--- src/rtl/set_bit_scanner.sv ---
`default_nettype none
// +--------------------------------------------------------------------------+
// | set_bit_scanner                                                          |
// | Streams every set bit of a word, one one-hot beat per cycle, LSB- or     |
// | MSB-first per word. Define SET_BIT_SCANNER_INDEX_EN to add index_o.      |
// | Revision: 1.0                                                            |
// +--------------------------------------------------------------------------+
module set_bit_scanner #(
    parameter int WIDTH = 32
`ifdef SET_BIT_SCANNER_INDEX_EN
    ,
    localparam int IDX_W = $clog2(WIDTH)
`endif
) (
    input  logic             clk_i,
    input  logic             srst_i,
    input  logic [WIDTH-1:0] data_i,
    input  logic             dir_i,
    input  logic             data_val_i,
    output logic             data_ready_o,
    output logic [WIDTH-1:0] onehot_o,
`ifdef SET_BIT_SCANNER_INDEX_EN
    output logic [IDX_W-1:0] index_o,
`endif
    output logic             last_o,
    output logic             data_val_o,
    input  logic             data_ready_i
);

    typedef enum logic [0:0] {
        ST_IDLE = 1'b0,
        ST_SCAN = 1'b1
    } state_t;

    localparam logic [WIDTH-1:0] c_one = WIDTH'(1);

    state_t           r_state;
    state_t           w_state_nxt;
    logic [WIDTH-1:0] r_residual;
    logic [WIDTH-1:0] w_residual_nxt;
    logic             r_dir;
    logic             w_dir_nxt;

    logic [WIDTH-1:0] w_lsb_iso;
    logic [WIDTH-1:0] w_rev_res;
    logic [WIDTH-1:0] w_rev_iso;
    logic [WIDTH-1:0] w_msb_iso;
    logic [WIDTH-1:0] w_pick;
    logic             w_multi;
    logic             w_scan;
    logic             w_out_hs;
    logic             w_accept;

    // Highest set bit is found by isolating the lowest set bit of the mirrored word.
    genvar gi;
    generate
        for (gi = 0; gi < WIDTH; gi++) begin : g_rev
            assign w_rev_res[gi] = r_residual[WIDTH-1-gi];
            assign w_msb_iso[gi] = w_rev_iso[WIDTH-1-gi];
        end
    endgenerate

    assign w_lsb_iso = r_residual & (~r_residual + c_one);
    assign w_rev_iso = w_rev_res & (~w_rev_res + c_one);
    assign w_pick    = r_dir ? w_msb_iso : w_lsb_iso;
    assign w_multi   = |(r_residual & (r_residual - c_one));

    assign w_scan       = (r_state == ST_SCAN);
    assign data_val_o   = w_scan;
    assign onehot_o     = w_scan ? w_pick : '0;
    assign last_o       = w_scan & ~w_multi;
    assign w_out_hs     = data_val_o & data_ready_i;
    assign data_ready_o = ~srst_i & (~w_scan | (w_out_hs & last_o));
    assign w_accept     = data_val_i & data_ready_o;

`ifdef SET_BIT_SCANNER_INDEX_EN
    logic [IDX_W-1:0] w_index;

    always_comb begin
        w_index = '0;
        for (int i = 0; i < WIDTH; i++) begin
            if (onehot_o[i]) begin
                w_index = w_index | IDX_W'(i);
            end
        end
    end

    assign index_o = w_index;
`endif

    // A new accept takes priority: it can only coincide with a last beat.
    always_comb begin
        w_state_nxt    = r_state;
        w_residual_nxt = r_residual;
        w_dir_nxt      = r_dir;
        if (w_accept) begin
            w_state_nxt    = ST_SCAN;
            w_residual_nxt = data_i;
            w_dir_nxt      = dir_i;
        end else if (w_out_hs) begin
            if (last_o) begin
                w_state_nxt    = ST_IDLE;
                w_residual_nxt = '0;
            end else begin
                w_residual_nxt = r_residual & ~onehot_o;
            end
        end
    end

    always_ff @(posedge clk_i) begin
        if (srst_i) begin
            r_state    <= ST_IDLE;
            r_residual <= '0;
            r_dir      <= 1'b0;
        end else begin
            r_state    <= w_state_nxt;
            r_residual <= w_residual_nxt;
            r_dir      <= w_dir_nxt;
        end
    end

endmodule
`default_nettype wire

--- config.mk ---
export PLATFORM = asap7
export DESIGN_NAME = set_bit_scanner
export DESIGN_NICKNAME = d
export VERILOG_FILES = /design/src/rtl/set_bit_scanner.sv
export SDC_FILE = /design/constraint.sdc
export NUM_CORES = 1
export LEC_CHECK = 0
export BUFFER_PORTS_ARGS = -buffer_cell BUFx2_ASAP7_75t_R
export CORE_ASPECT_RATIO = 2
export CORE_MARGIN = 2
export CORE_UTILIZATION = 50
export CORNER = TC
export DETAILED_ROUTE_END_ITERATION = 10
export PLACE_DENSITY = 0.84
export SYNTH_ARGS = -nofsm -noshare
export SYNTH_HDL_FRONTEND = slang
export SYNTH_SLANG_ARGS = --single-unit
--- constraint.sdc ---
# times in ps, capacitances in fF
create_clock -name clk_i -period 810 [get_ports clk_i]
set_clock_uncertainty 20 [all_clocks]
set_input_delay 40.5 -clock clk_i [delete_from_list [all_inputs] [get_ports clk_i]]
set_output_delay 40.5 -clock clk_i [all_outputs]
set_load 1 [all_outputs]
# == Word-level counts from Yosys, hierarchy flattened ==
# Index checks and enable logic that the tools add are counted.
# classes
bitwise,16
reduce_logical,4
mux,8
add_sub_neg,3
# ops
operator,n
two-way mux 32 bit,5
bitwise AND 32 bit,4
NOT 32 bit,3
"adder 32 x 1 -> 32 bit, second input constant",2
OR reduction 32 bit,1
"subtractor 32 x 1 -> 32 bit, second input constant",1
bitwise AND 1 bit,5
nonzero test 2 bit,2
two-way mux 1 bit,3
NOT 1 bit,3
AND reduction 2 bit,1
OR 1 bit,1
# word_totals
register_bits,34
word_cells,34
input_bits,37
out_inout_bits,35

# == Depth between registers and ports, before layout ==
# Gate-level depths: netlist of the first run.
# logic_depth
ltp_word,11
ltp_mapped,10
mapped_depth_nobuf,7

# == Worst setup path after synthesis of the first run ==
# Ideal clock, no wire load.
# synth_timing
path_type,register to output
start,reg r_residual[4]
end,out data_ready_o
arrival_ps,332.9
stages_incl_launch_ff,8
t_required_ps,749.5
slack_ps,416.6
cell_sequence,DFFHQNx1 AND4x2 AND4x2 OA22x2 AND5x2 AND4x2 AO21x1 AND2x2
# synth_between
elab_chain_cells,8
# synth_lines
item,line_no,text
"start, declared",39,logic [WIDTH-1:0] r_residual;
"start signal, assigned",117,r_residual <= w_residual_nxt;
subtractor 32 x 1 -> 32 bit,66,assign w_multi = |(r_residual & (r_residual - c_one));
bitwise AND 32 bit *,66,
OR reduction 32 bit *,66,
NOT 1 bit *,71,assign last_o = w_scan & ~w_multi;
bitwise AND 1 bit *,71,
bitwise AND 1 bit *,73,assign data_ready_o = ~srst_i & (~w_scan | (w_out_hs & last_o));
OR 1 bit *,73,
bitwise AND 1 bit *,73,
"end, declared",20,"output logic data_ready_o,"
# Every way passes the cells marked *; elsewhere a longest branch is shown, timed or not.

# == Worst setup path in the final report of the first run ==
# layout_timing
start,reg r_dir
end,out onehot_o[2]
# layout_between
elab_chain_cells,2
# layout_lines
item,line_no,text
"start, declared",41,logic r_dir;
"start signal, assigned",118,r_dir <= w_dir_nxt;
two-way mux 32 bit,65,assign w_pick = r_dir ? w_msb_iso : w_lsb_iso;
two-way mux 32 bit,70,assign onehot_o = w_scan ? w_pick : '0;
"end, declared",21,"output logic [WIDTH-1:0] onehot_o,"
# No other way between the ends.

==> results of run 1 <==
## power groups by stage
| stage | Sequential, mW | Clock, mW | Combinational (mW) |
|---|---|---|---|
| 3_3_place_gp | 0.0669 | 0 | 0.0790 |
| 5_1_grt | 0.0657 | 0.0559 | 0.0844 |
| 6_report | 0.0655 | 0.0547 | 0.0824 |
| 4_1_cts | 0.0651 | 0.0547 | 0.0805 |
| 2_1_floorplan | 0.0604 | 0 | 0.0792 |
| 3_5_place_dp | 0.0671 | 0 | 0.0800 |
## cells by family (layout without fill, tap and decap cells)
logic type	after synthesis	after routing
flops	34	34
buf+inv	113	122
fa+ha+maj	2	2
compound gates	166	166
simple gates	182	182
## worst reg2reg max path: cells and delay by family (launching register included)
| kind | cells | stage delay [ps] |
|---|---|---|
| flip-flops | 1 | 142 |
| buffers and inverters | 1 | 169 |
| AND/OR/NAND/NOR | 2 | 95 |
| AO/OA/AOI/OAI | 4 | 108 |
## layout by cell type, fill, tap and decap left out, drive strengths merged
cell type	instances
AND2	30
AND3	75
AND4	45
AND5	13
AO21	28
AO221	31
AO31	5
AO32	27
AO33	2
AOI21	25
AOI22	2
BUF	82
DFFHQN	34
INV	40
MAJ	2
NAND2	2
NOR2	7
OA21	11
OA211	29
OA22	5
OAI21	1
OR2	5
OR3	5
## repair_timing
action	in CTS	in global routing
hold buffers	4	0
resized for setup	0	0
hold endpoints to repair	4	0
## through the flow
step / instances / utilization (%) / setup slack [ps] / instance area [um^2]
finish: 616 / 54.4 / 240 / 60.2
global route: 616 / 54.4 / 227 / 60.2
CTS: 616 / 54.4 / 252 / 60.2
detailed placement: 605 / 52.9 / 289 / 58.5
global placement: 605 / 52.9 / 297 / 58.5
floorplan: 497 / - / 417 / 56.5
## metal layers
metal	wire length, um	up-vias	part of all wire [%]	global-route usage (%)
M1	-	1934	-	-
M2	441	2772	27	14.7
M3	903	505	55	20.0
M4	182	113	11	2.25
M5	115	0	7.0	4.23
M6	0	0	0	0
M7	0	-	0	0
## area by class of cell
cell class / count / area share [%]
flip-flops and latches: 34 / 16.5
clock buffers: 7 / 2.30
well taps: 110 / 5.33
multi-input cells: 350 / 63.9
inverters: 40 / 2.91
repair buffers: 75 / 9.08
## flip-flops by register name, indices dropped and copies added, names as in the netlist
| register | count |
|---|---|
| r_residual | 32 |
| data_val_o | 1 |
| r_dir | 1 |
## worst min-delay path by stage
stage                                  end  slack, ps  depth (start not counted)
3_3_place_gp       data_val_o$_SDFFE_PP0P_         50                          2
6_report           data_val_o$_SDFFE_PP0P_          4                          3
3_5_place_dp       data_val_o$_SDFFE_PP0P_         52                          2
4_1_cts            data_val_o$_SDFFE_PP0P_          3                          3
2_1_floorplan  r_residual[27]$_SDFFE_PP0P_         42                          2
5_1_grt        r_residual[31]$_SDFFE_PP0P_          2                          3
==> metrics.md, run 1 <==
| Metric | Value |
|---|---|
| Outcome | `complete, no violations` |
| Area fraction of the dominant cell type after synthesis | `17.6%` |
| R2r startpoint | `r_dir$_SDFFE_PP0P_` |
| Synth Flop Type | `DFFHQNx1` |
| Synth top area cells | `DFFHQNx1 (18%), AND3x1 (11%), AO221x2 (8.5%), AND4x1 (6.9%), BUFx2 (6.5%)` |
| Setup Fix Bufs, Post-CTS | `0` |
| Fraction of registers with async set/reset | `0%` |
| Syn nets | `534` |
| RR Endpoint | `r_residual[2]$_SDFFE_PP0P_` |
| Hold Violations, Final | `0` |
| First DRT Iteration DRCs | `roughly 170` |
| Global-route usage over all layers | `8.57%` |
| Worst Path Buf+Inv | `2` |
| Yosys top cell by area | `DFFHQNx1` |
| Post-synthesis adder-cell area fraction | `0.465%` |
| Slowest cell on crit path | `INVx1` |
| Share of cells above drive strength 1 | `around two fifths` |
| Slew Viols, Final | `0` |
| N_diodes | `0` |
| Clock power share | `27.0%` |
| Lkg Pwr | `~52 nW` |
| Largest net degree at the start of global routing | `between 60 and 70` |
| CP arrival | `around 500 ps` |
| Core Rows | `55` |
| Die height | `19.0 um` |
| Clock Latency Late Sink | `between 50 and 60 ps` |
| Core Region | `between 100 and 150 um^2` |
| Main combinational cell family by area after synthesis | `compound AO/OA/AOI/OAI gates` |
| FMAX | `1760 MHz` |
| Worst IR drop on VDD | `~1.0 mV` |
| Setup slack, reg-to-reg | `272 ps` |
| Vias in the first global route | `approximately 4,700` |
| Reg power frac | `between 30% and 40%` |
| ANT nets after route | `0` |
| Fillers | `589` |
| Most frequent cells after synthesis | `AND3x1 (74), BUFx2 (50), INVx1 (40)` |
| Worst reg-to-reg path cell count | `7` |
| Fin crit share | `a little over two thirds` |
| Die Span X | `11.5 um` |
| Total chip power | `between 0.2 and 0.25 mW` |
| Clock Path Buffers | `2` |
| Min-Delay Path Class | `input pin to flip-flop` |
| Avg Inst Size Synth | `0.114 um^2` |
| Post-layout min period | `570 ps` |
| Initial Util | `around half` |
| Xor/xnor share of the synthesized area | `0%` |
| Clk pin slew, worst setup/hold paths | `roughly 24 ps` |
| Number of setup violations in the final report | `0` |
| Combinational power share | `40.7%` |
| Vias per std cell | `8.64` |
| Setup Crit Path Kind | `flip-flop to output port` |
| YS warnings | `1` |
| Final TNS setup | `0 ps` |
| Layout Nets | `approximately 540` |
| Setup crit end kind | `output port` |
| CP startpoint kind | `flip-flop` |
| Register area share after synthesis | `between 10% and 20%` |
| Unrepaired setup endpoints after global routing | `no` |
| Post-Syn Instances | `between 400 and 500` |
| Multi-input logic area | `between 30 and 40 um^2` |
| Crit-path max FO | `36` |
| Min Hold Slack | `between 3 and 4 ps` |
| Cell chosen for the clock root | `BUFx4` |
| Worst slew margin relative to its limit | `20.0%` |
| Worst-path cell chain | `INVx1, AND3x1, OA21x2, AND4x1, BUFx2` |
| CTS tree | `done` |
| Synth cell types | `31` |
| Compound-Gate Fraction of Synth Area | `a little over a third` |
| Wire length per cell | `approximately 2.7 um` |
| GR Overflow Total | `0` |
| Switching Share | `a little over a third` |
| Internal | `0.130 mW` |
| Min-delay src | `srst_i` |
| Drt first pass iters | `4` |
| Slew @ Worst Pin | `around 260 ps` |
| Final GP Congestion | `between 0.6 and 0.7` |
| H-tree depth | `2` |
| Stages on worst setup path | `5` |
| Area grow syn2layout | `6.66%` |
| DIE AREA | `219 um^2` |
| Simple-gate area share of the yosys netlist | `31.3%` |
| TritonCTS buffer count | `5` |
| Worst Setup EP | `onehot_o[2]` |
| WP data required | `~750 ps` |
| CP peak stage delay | `168 ps` |
| I/O Buffers | `71` |
| Post-route DRC | `0` |
| Critical Path Start | `r_dir$_SDFFE_PP0P_` |
| Via count | `roughly 5,300` |
| Power Density | `approximately 3400 nW/um^2` |
| CTS sink cnt | `34` |
| Wirelength, routed | `1640 um` |
| Yosys reg bits | `34` |
| Most frequent cell after synthesis | `AND3x1` |
| First-pass GRT wire length | `about 2500 um` |
| CP delay by family, top | `buffers and inverters` |
| Max Cap Viol | `0` |
| Mapped cell area | `between 50 and 60 um^2` |
| Reg area | `9.91 um^2` |
| Psw | `between 0.07 and 0.08 mW` |
| I/O Pins | `slightly above 70` |
| Post-DP HPWL | `approximately 1200 um` |
Note: power is estimated with default switching activity, not from simulation.
==> run 2: changes to the inputs <==
--- a/config.mk
+++ b/config.mk
@@ -11,7 +11,7 @@
 export CORE_UTILIZATION = 50
 export CORNER = TC
 export DETAILED_ROUTE_END_ITERATION = 10
-export PLACE_DENSITY = 0.84
+export PLACE_DENSITY = 0.87
 export SYNTH_ARGS = -nofsm -noshare
 export SYNTH_HDL_FRONTEND = slang
 export SYNTH_SLANG_ARGS = --single-unit
==> constraint.sdc (replaced) <==
# times in ps, capacitances in fF
create_clock -name clk_i -period 470 [get_ports clk_i]
set_clock_uncertainty 20 [all_clocks]
set_input_delay 23.5 -clock clk_i [delete_from_list [all_inputs] [get_ports clk_i]]
set_output_delay 23.5 -clock clk_i [all_outputs]
set_load 1 [all_outputs]
==> run 2 against run 1 <==
  * Non-clock buffer count is 64 higher
  * Combinational power is 100% higher
  * Die area unchanged
  * Setup slack got worse by 230 ps
  * Clock power up 10%
  * Total power is 64% higher
==> metrics.md, run 2 (synthesis results as in run 1) <==
| Metric | Value |
|---|---|
| Outcome | `complete, no violations (unchanged)` |
| Most frequent cells in the layout | `BUFx2 (108), AND3x1 (73), INVx1 (40) (was BUFx2 (75), AND3x1 (74), INVx1 (40))` |
| Worst IR drop on VDD | `1.17 mV (was 1.02 mV)` |
| Clock power share | `18.2% (was 27.0%)` |
| Final TNS setup | `0 ps (unchanged)` |
| Worst-path cell chain | `BUFx3, AND4x1, AND5x1, AO21x1, AND4x1, AND4x2, AO21x2, AND2x2, BUFx2 (was INVx1, AND3x1, OA21x2, AND4x1, BUFx2)` |
| Largest net degree at the start of global routing | `37 (was 69)` |
| TritonCTS buffer count | `5 (unchanged)` |
| Layout Nets | `608 (was 543)` |
| CP peak stage delay | `72 ps (was 168 ps)` |
| Min-Delay Path Class | `input pin to flip-flop (unchanged)` |
| Combinational power share | `49.8% (was 40.7%)` |
| H-tree depth | `2 (unchanged)` |
| Slowest cell on crit path | `DFFHQNx1 (was INVx1)` |
| Die Span X | `11.5 um (unchanged)` |
| Reg with most FFs | `r_residual (unchanged)` |
| Number of setup violations in the final report | `0 (unchanged)` |
| Switching Share | `38.0% (was 35.8%)` |
| Hold Violations, Final | `0 (unchanged)` |
| GR Overflow Total | `0 (unchanged)` |
| Lkg Pwr | `58.9 nW (was 52.2 nW)` |
| Fillers | `524 (was 589)` |
| CTS tree | `done (unchanged)` |
| Clk pin slew, worst setup/hold paths | `20 ps (was 24 ps)` |
| Psw | `0.126 mW (was 0.0726 mW)` |
| I/O Buffers | `71 (unchanged)` |
| CP delay by family, top | `simple AND/OR/NAND/NOR gates (was buffers and inverters)` |
| Initial Util | `51.0% (unchanged)` |
| Max reg flops | `32 (unchanged)` |
| Slew Viols, Final | `0 (unchanged)` |
| DIE AREA | `219 um^2 (unchanged)` |
| Die height | `19.0 um (unchanged)` |
| Cell chosen for the clock root | `BUFx4 (unchanged)` |
| Post-DP HPWL | `1300 um (was 1230 um)` |
| Core Rows | `55 (unchanged)` |
| ANT nets after route | `0 (unchanged)` |
| Internal | `0.206 mW (was 0.130 mW)` |
| M3 WL post-DR | `945 um (was 903 um)` |
| Worst slew margin relative to its limit | `42.3% (was 20.0%)` |
| Final GP Congestion | `0.583 (was 0.623)` |
| R2r startpoint | `r_residual[24]$_SDFFE_PP0P_ (was r_dir$_SDFFE_PP0P_)` |
| Fin crit share | `98.7%` |
| Wire length per cell | `2.52 um (was 2.67 um)` |
| Clock Latency Late Sink | `56 ps (was 57 ps)` |
| Setup crit end kind | `output port (unchanged)` |
| Area grow syn2layout | `15.5% (was 6.66%)` |
| Wirelength, routed | `1720 um (was 1640 um)` |
| Min-delay src | `dir_i (was srst_i)` |
| Via count | `5,758 (was 5,324)` |
| Vias per std cell | `8.44 (was 8.64)` |
| M2 WL | `455 um (was 441 um)` |
| Min Hold Slack | `1.56 ps (was 3.62 ps)` |
| Crit-path max FO | `5 (was 36)` |
| Clock Path Buffers | `2 (unchanged)` |
| Crit path top cell by count | `AND4x1` |
| Share of cells above drive strength 1 | `51.0% (was 41.9%)` |
| First-pass GRT wire length | `2610 um (was 2470 um)` |
| CP arrival | `421 ps (was 509 ps)` |
| I/O Pins | `72 (unchanged)` |
| Power Density | `5090 nW/um^2 (was 3360 nW/um^2)` |
| WP data required | `427 ps (was 750 ps)` |
| Core Region | `111 um^2 (unchanged)` |
| Drt first pass iters | `4 (unchanged)` |
| Setup Crit Path Kind | `flip-flop to output port (unchanged)` |
| CTS sink cnt | `34 (unchanged)` |
| Vias in the first global route | `5,155 (was 4,725)` |
| CP startpoint kind | `flip-flop (unchanged)` |
| Routed length on M4 | `179 um (was 182 um)` |
| Commonest non-fill, non-tap cell in the layout | `BUFx2 (unchanged)` |
| FMAX | `approximately 2200 MHz` |
| Post-route DRC | `0 (unchanged)` |
| N_diodes | `0 (unchanged)` |
| Global-route usage over all layers | `9.02% (was 8.57%)` |
| Slew @ Worst Pin | `185 ps (was 256 ps)` |
| Reg power frac | `32.0% (was 32.3%)` |
| Post-layout min period | `~460 ps` |
| Max Cap Viol | `0 (unchanged)` |
| First DRT Iteration DRCs | `203 (was 173)` |
| Critical Path Start | `r_residual[15]$_SDFFE_PP0P_ (was r_dir$_SDFFE_PP0P_)` |
| Worst Path Buf+Inv | `2 (unchanged)` |
| Final core occ | `58.9% (was 54.4%)` |
run 2: cell types whose count changed in the layout (fill, tap and decap cells not counted), sizes merged:
cell and delta:
AND5 +1, BUF +65
run 2: per-stage QoR:
stage                     total power, mW  worst slack (ps)  std cells  instance area [um^2]
after detailed placement            0.257              40.9        623                  60.2
after global routing                0.339            -0.235        682                  65.2
final                               0.332              5.96        682                  65.2
after global placement              0.255              42.5        623                  60.2
after CTS                           0.325           0.00613        678                  64.8
after floorplan                     0.241              83.2        497                  56.5
run 2: final cells by class:
type                    count  area [um^2]  area share (%)
clock buffers               8        0.860            1.32
inverters                  40         1.75            2.68
multi-input cells         351         38.7            59.3
flip-flops and latches     34         10.1            15.4
well taps                 110         3.21            4.92
repair buffers            139         10.6            16.3
run 2: tightest hold or removal path, stage by stage:
cell,delay [ps]
BUFx2,15
BUFx2,17
AND3x1,13
AO221x1,22
run 2: per-layer routing:
| layer | part of all wire, % | global-route usage [%] |
|---|---|---|
| M7 | 0 | 0 |
| M6 | 0 | 0 |
| M5 | 8.2 | 5.06 |
| M4 | 10 | 1.73 |
| M3 | 55 | 20.9 |
| M2 | 26 | 15.7 |
run 2: path summary, 6_finish.rpt:
kind                            endpoint  cells past startpoint  slack (ps)
max                         data_ready_o                      9           6
min                   r_dir$_SDFFE_PP0P_                      4           2
min reg2reg  r_residual[14]$_SDFFE_PP0P_                      2          76
max reg2reg  r_residual[11]$_SDFFE_PP0P_                      8          46
run 2: power by group through the flow:
stage               clock network (mW)  logic, mW  registers [mW]
finish                          0.0604      0.165           0.106
global route                    0.0635      0.169           0.107
CTS                             0.0604      0.158           0.106
detailed placement                   0      0.148           0.110
global placement                     0      0.145           0.110
floorplan                            0      0.137           0.104
run 2: timing repair:
action / 4_1_cts / 5_1_grt
resized for setup: 11 / 4
cloned: 1 / 0
hold endpoints to repair: 34 / 0
setup endpoints to repair: 2 / 1
hold buffers: 37 / 0
setup buffers: 9 / 4
pin swaps: 2 / 4
==> run 3: changes to the inputs <==
--- a/config.mk
+++ b/config.mk
@@ -12,6 +12,8 @@
 export CORNER = TC
 export DETAILED_ROUTE_END_ITERATION = 10
 export PLACE_DENSITY = 0.87
+export SETUP_SLACK_MARGIN = 15.0
+export SKIP_CTS_REPAIR_TIMING = 1
 export SYNTH_ARGS = -nofsm -noshare
 export SYNTH_HDL_FRONTEND = slang
 export SYNTH_SLANG_ARGS = --single-unit
==> run 3 against run 2 <==
  * Clock power is 0.7% higher
  * Via count is 0.38% higher
  * First-iteration DRC count is 0.99% lower
  * Flip-flop and latch count stayed put
==> metrics.md, run 3 (synthesis results as in run 1) <==
| Metric | Value |
|---|---|
| Wirelength, routed | `1780 um (was 1720 um)` |
| Clk pin slew, worst setup/hold paths | `20 ps (about the same)` |
| Reg with most FFs | `r_residual (unchanged)` |
| First DRT Iteration DRCs | `201 (was 203)` |
| Hold Violations, Final | `0 (unchanged)` |
| I/O Pins | `72 (unchanged)` |
| Unrepaired setup endpoints after global routing | `yes` |
| Fillers | `501 (was 524)` |
| Core Region | `111 um^2 (unchanged)` |
| Max reg flops | `32 (unchanged)` |
| FMAX | `2200 MHz (was 2160 MHz)` |
| TritonCTS buffer count | `5 (unchanged)` |
| CTS tree | `done (unchanged)` |
| Drt first pass iters | `4 (unchanged)` |
| Share of cells above drive strength 1 | `53.3% (was 51.0%)` |
| Power Density | `5090 nW/um^2 (about the same)` |
| Cells after DPL | `623 (unchanged)` |
| Number of setup violations in the final report | `0 (unchanged)` |
| Max Cap Viol | `0 (unchanged)` |
| M4 GRT Util | `1.78% (was 1.73%)` |
| Multi-input logic area | `38.9 um^2 (was 38.7 um^2)` |
| Post-DP HPWL | `1300 um (unchanged)` |
| Slew Viols, Final | `0 (unchanged)` |
| CTS sink cnt | `34 (unchanged)` |
| Most frequent cells in the layout | `BUFx2 (107), AND3x1 (71), BUFx3 (48) (was BUFx2 (108), AND3x1 (73), INVx1 (40))` |
| CP startpoint kind | `flip-flop (unchanged)` |
| Core Rows | `55 (unchanged)` |
| WP data required | `427 ps (about the same)` |
| Reg area | `10.1 um^2 (about the same)` |
| Worst-path cell chain | `BUFx3, AND4x1, AND5x1, AO21x1, AND4x1, AND4x2, AO21x2, AND2x2, BUFx3 (was BUFx3, AND4x1, AND5x1, AO21x1, AND4x1, AND4x2, AO21x2, AND2x2, BUFx2)` |
| Vias in the first global route | `4,838 (was 5,155)` |
| Min-Delay Path Class | `input pin to flip-flop (unchanged)` |
| CP delay by family, top | `simple AND/OR/NAND/NOR gates (unchanged)` |
| Via count | `5,780 (was 5,758)` |
| Worst Path Buf+Inv | `2 (unchanged)` |
| Crit-path max FO | `5 (unchanged)` |
| Die height | `19.0 um (unchanged)` |
| Global route hottest layer | `M3 (unchanged)` |
| Fin cells | `699 (was 682)` |
| Largest net degree at the start of global routing | `37 (unchanged)` |
| Final GP Congestion | `0.583 (unchanged)` |
| Fin crit share | `96.6% (was 98.7%)` |
| Clock Path Buffers | `2 (unchanged)` |
| H-tree depth | `2 (unchanged)` |
| Setup crit end kind | `output port (unchanged)` |
| Outcome | `complete, no violations (unchanged)` |
| N_diodes | `0 (unchanged)` |
| Worst IR drop on VDD | `1.14 mV (was 1.17 mV)` |
| Worst slew margin relative to its limit | `41.1% (was 42.3%)` |
| Design area | `67.0 um^2 (was 65.2 um^2)` |
| Post-layout min period | `454 ps (was 464 ps)` |
| CP arrival | `410 ps (was 421 ps)` |
| Global-route usage over all layers | `8.56% (was 9.02%)` |
| Layout Nets | `625 (was 608)` |
| Slowest cell on crit path | `DFFHQNx1 (unchanged)` |
| Area grow syn2layout | `18.6% (was 15.5%)` |
| Wire length per cell | `2.54 um (was 2.52 um)` |
| Initial Util | `51.0% (unchanged)` |
| GR M2 Demand/Resource | `15.1% (was 15.7%)` |
| Slew @ Worst Pin | `189 ps (was 185 ps)` |
| Setup Crit Path Kind | `flip-flop to output port (unchanged)` |
| Lkg Pwr | `62.0 nW (was 58.9 nW)` |
| Die Span X | `11.5 um (unchanged)` |
| Cell chosen for the clock root | `BUFx4 (unchanged)` |
| Post-route DRC | `0 (unchanged)` |
| Clock Latency Late Sink | `57 ps (was 56 ps)` |
| Commonest non-fill, non-tap cell in the layout | `BUFx2 (unchanged)` |
| Global routing usage on M3 | `19.6% (was 20.9%)` |
| First-pass GRT wire length | `2480 um (was 2610 um)` |
| I/O Buffers | `71 (unchanged)` |
| DIE AREA | `219 um^2 (unchanged)` |
| Vias per std cell | `8.27 (was 8.44)` |
| Placed inst area | `60.2 um^2 (unchanged)` |
| CP peak stage delay | `72 ps (about the same)` |
| GR Overflow Total | `0 (unchanged)` |
| ANT nets after route | `0 (unchanged)` |
| Setup slack, reg-to-reg | `19 ps (was 46 ps)` |
==> run 3: path summary, 6_finish.rpt <==
kind / start / end / cells past startpoint
setup / recovery: r_residual[15]$_SDFFE_PP0P_ / data_ready_o / 9
hold reg to reg: r_residual[14]$_SDFFE_PP0P_ / r_residual[14]$_SDFFE_PP0P_ / 2
hold / removal: data_i[3] / r_residual[3]$_SDFFE_PP0P_ / 4
setup reg to reg: r_residual[5]$_SDFFE_PP0P_ / r_residual[11]$_SDFFE_PP0P_ / 11
==> run 3: per-layer routing <==
metal	vias to the layer above	wire length [um]
M1	2103	-
M2	2961	464
M3	580	973
M4	136	188
M5	0	151
M6	0	0
M7	-	0
==> run 3: cell type report <==
type                    count  share of cell area (%)
multi-input cells         351                    58.1
repair buffers            156                    18.1
flip-flops and latches     34                    15.1
well taps                 110                    4.79
inverters                  40                    2.61
clock buffers               8                    1.28
==> run 3: worst reg2reg max path, delay by kind of cell, from the launching register on <==
| family | cells | stage delay (ps) |
|---|---|---|
| and+or+nand+nor | 5 | 193 |
| buffers and inverters | 4 | 83 |
| AOI/OAI and AO/OA | 2 | 71 |
| DFF | 1 | 71 |
==> run 3: report_power, final <==
group	internal (mW)	switching, mW
logic	0.0856	0.0880
registers	0.0952	0.0114
clock network	0.0308	0.0300
total	0.212	0.129
==> run 3: through the flow <==
step / power, mW / setup slack [ps] / setup TNS [ps] / util [%] / hold WS [ps]
after floorplan: 0.241 / 83.2 / 0 / - / 24.6
after global placement: 0.255 / 42.5 / 0 / 54.4 / 35.8
final: 0.341 / 16.1 / 0 / 60.5 / 1.09
after detailed placement: 0.257 / 40.9 / 0 / 54.4 / 36.0
after CTS: 0.315 / -24.0 / -27.0 / 55.2 / -26.4
after global routing: 0.348 / 11.1 / 0 / 60.5 / 0.350
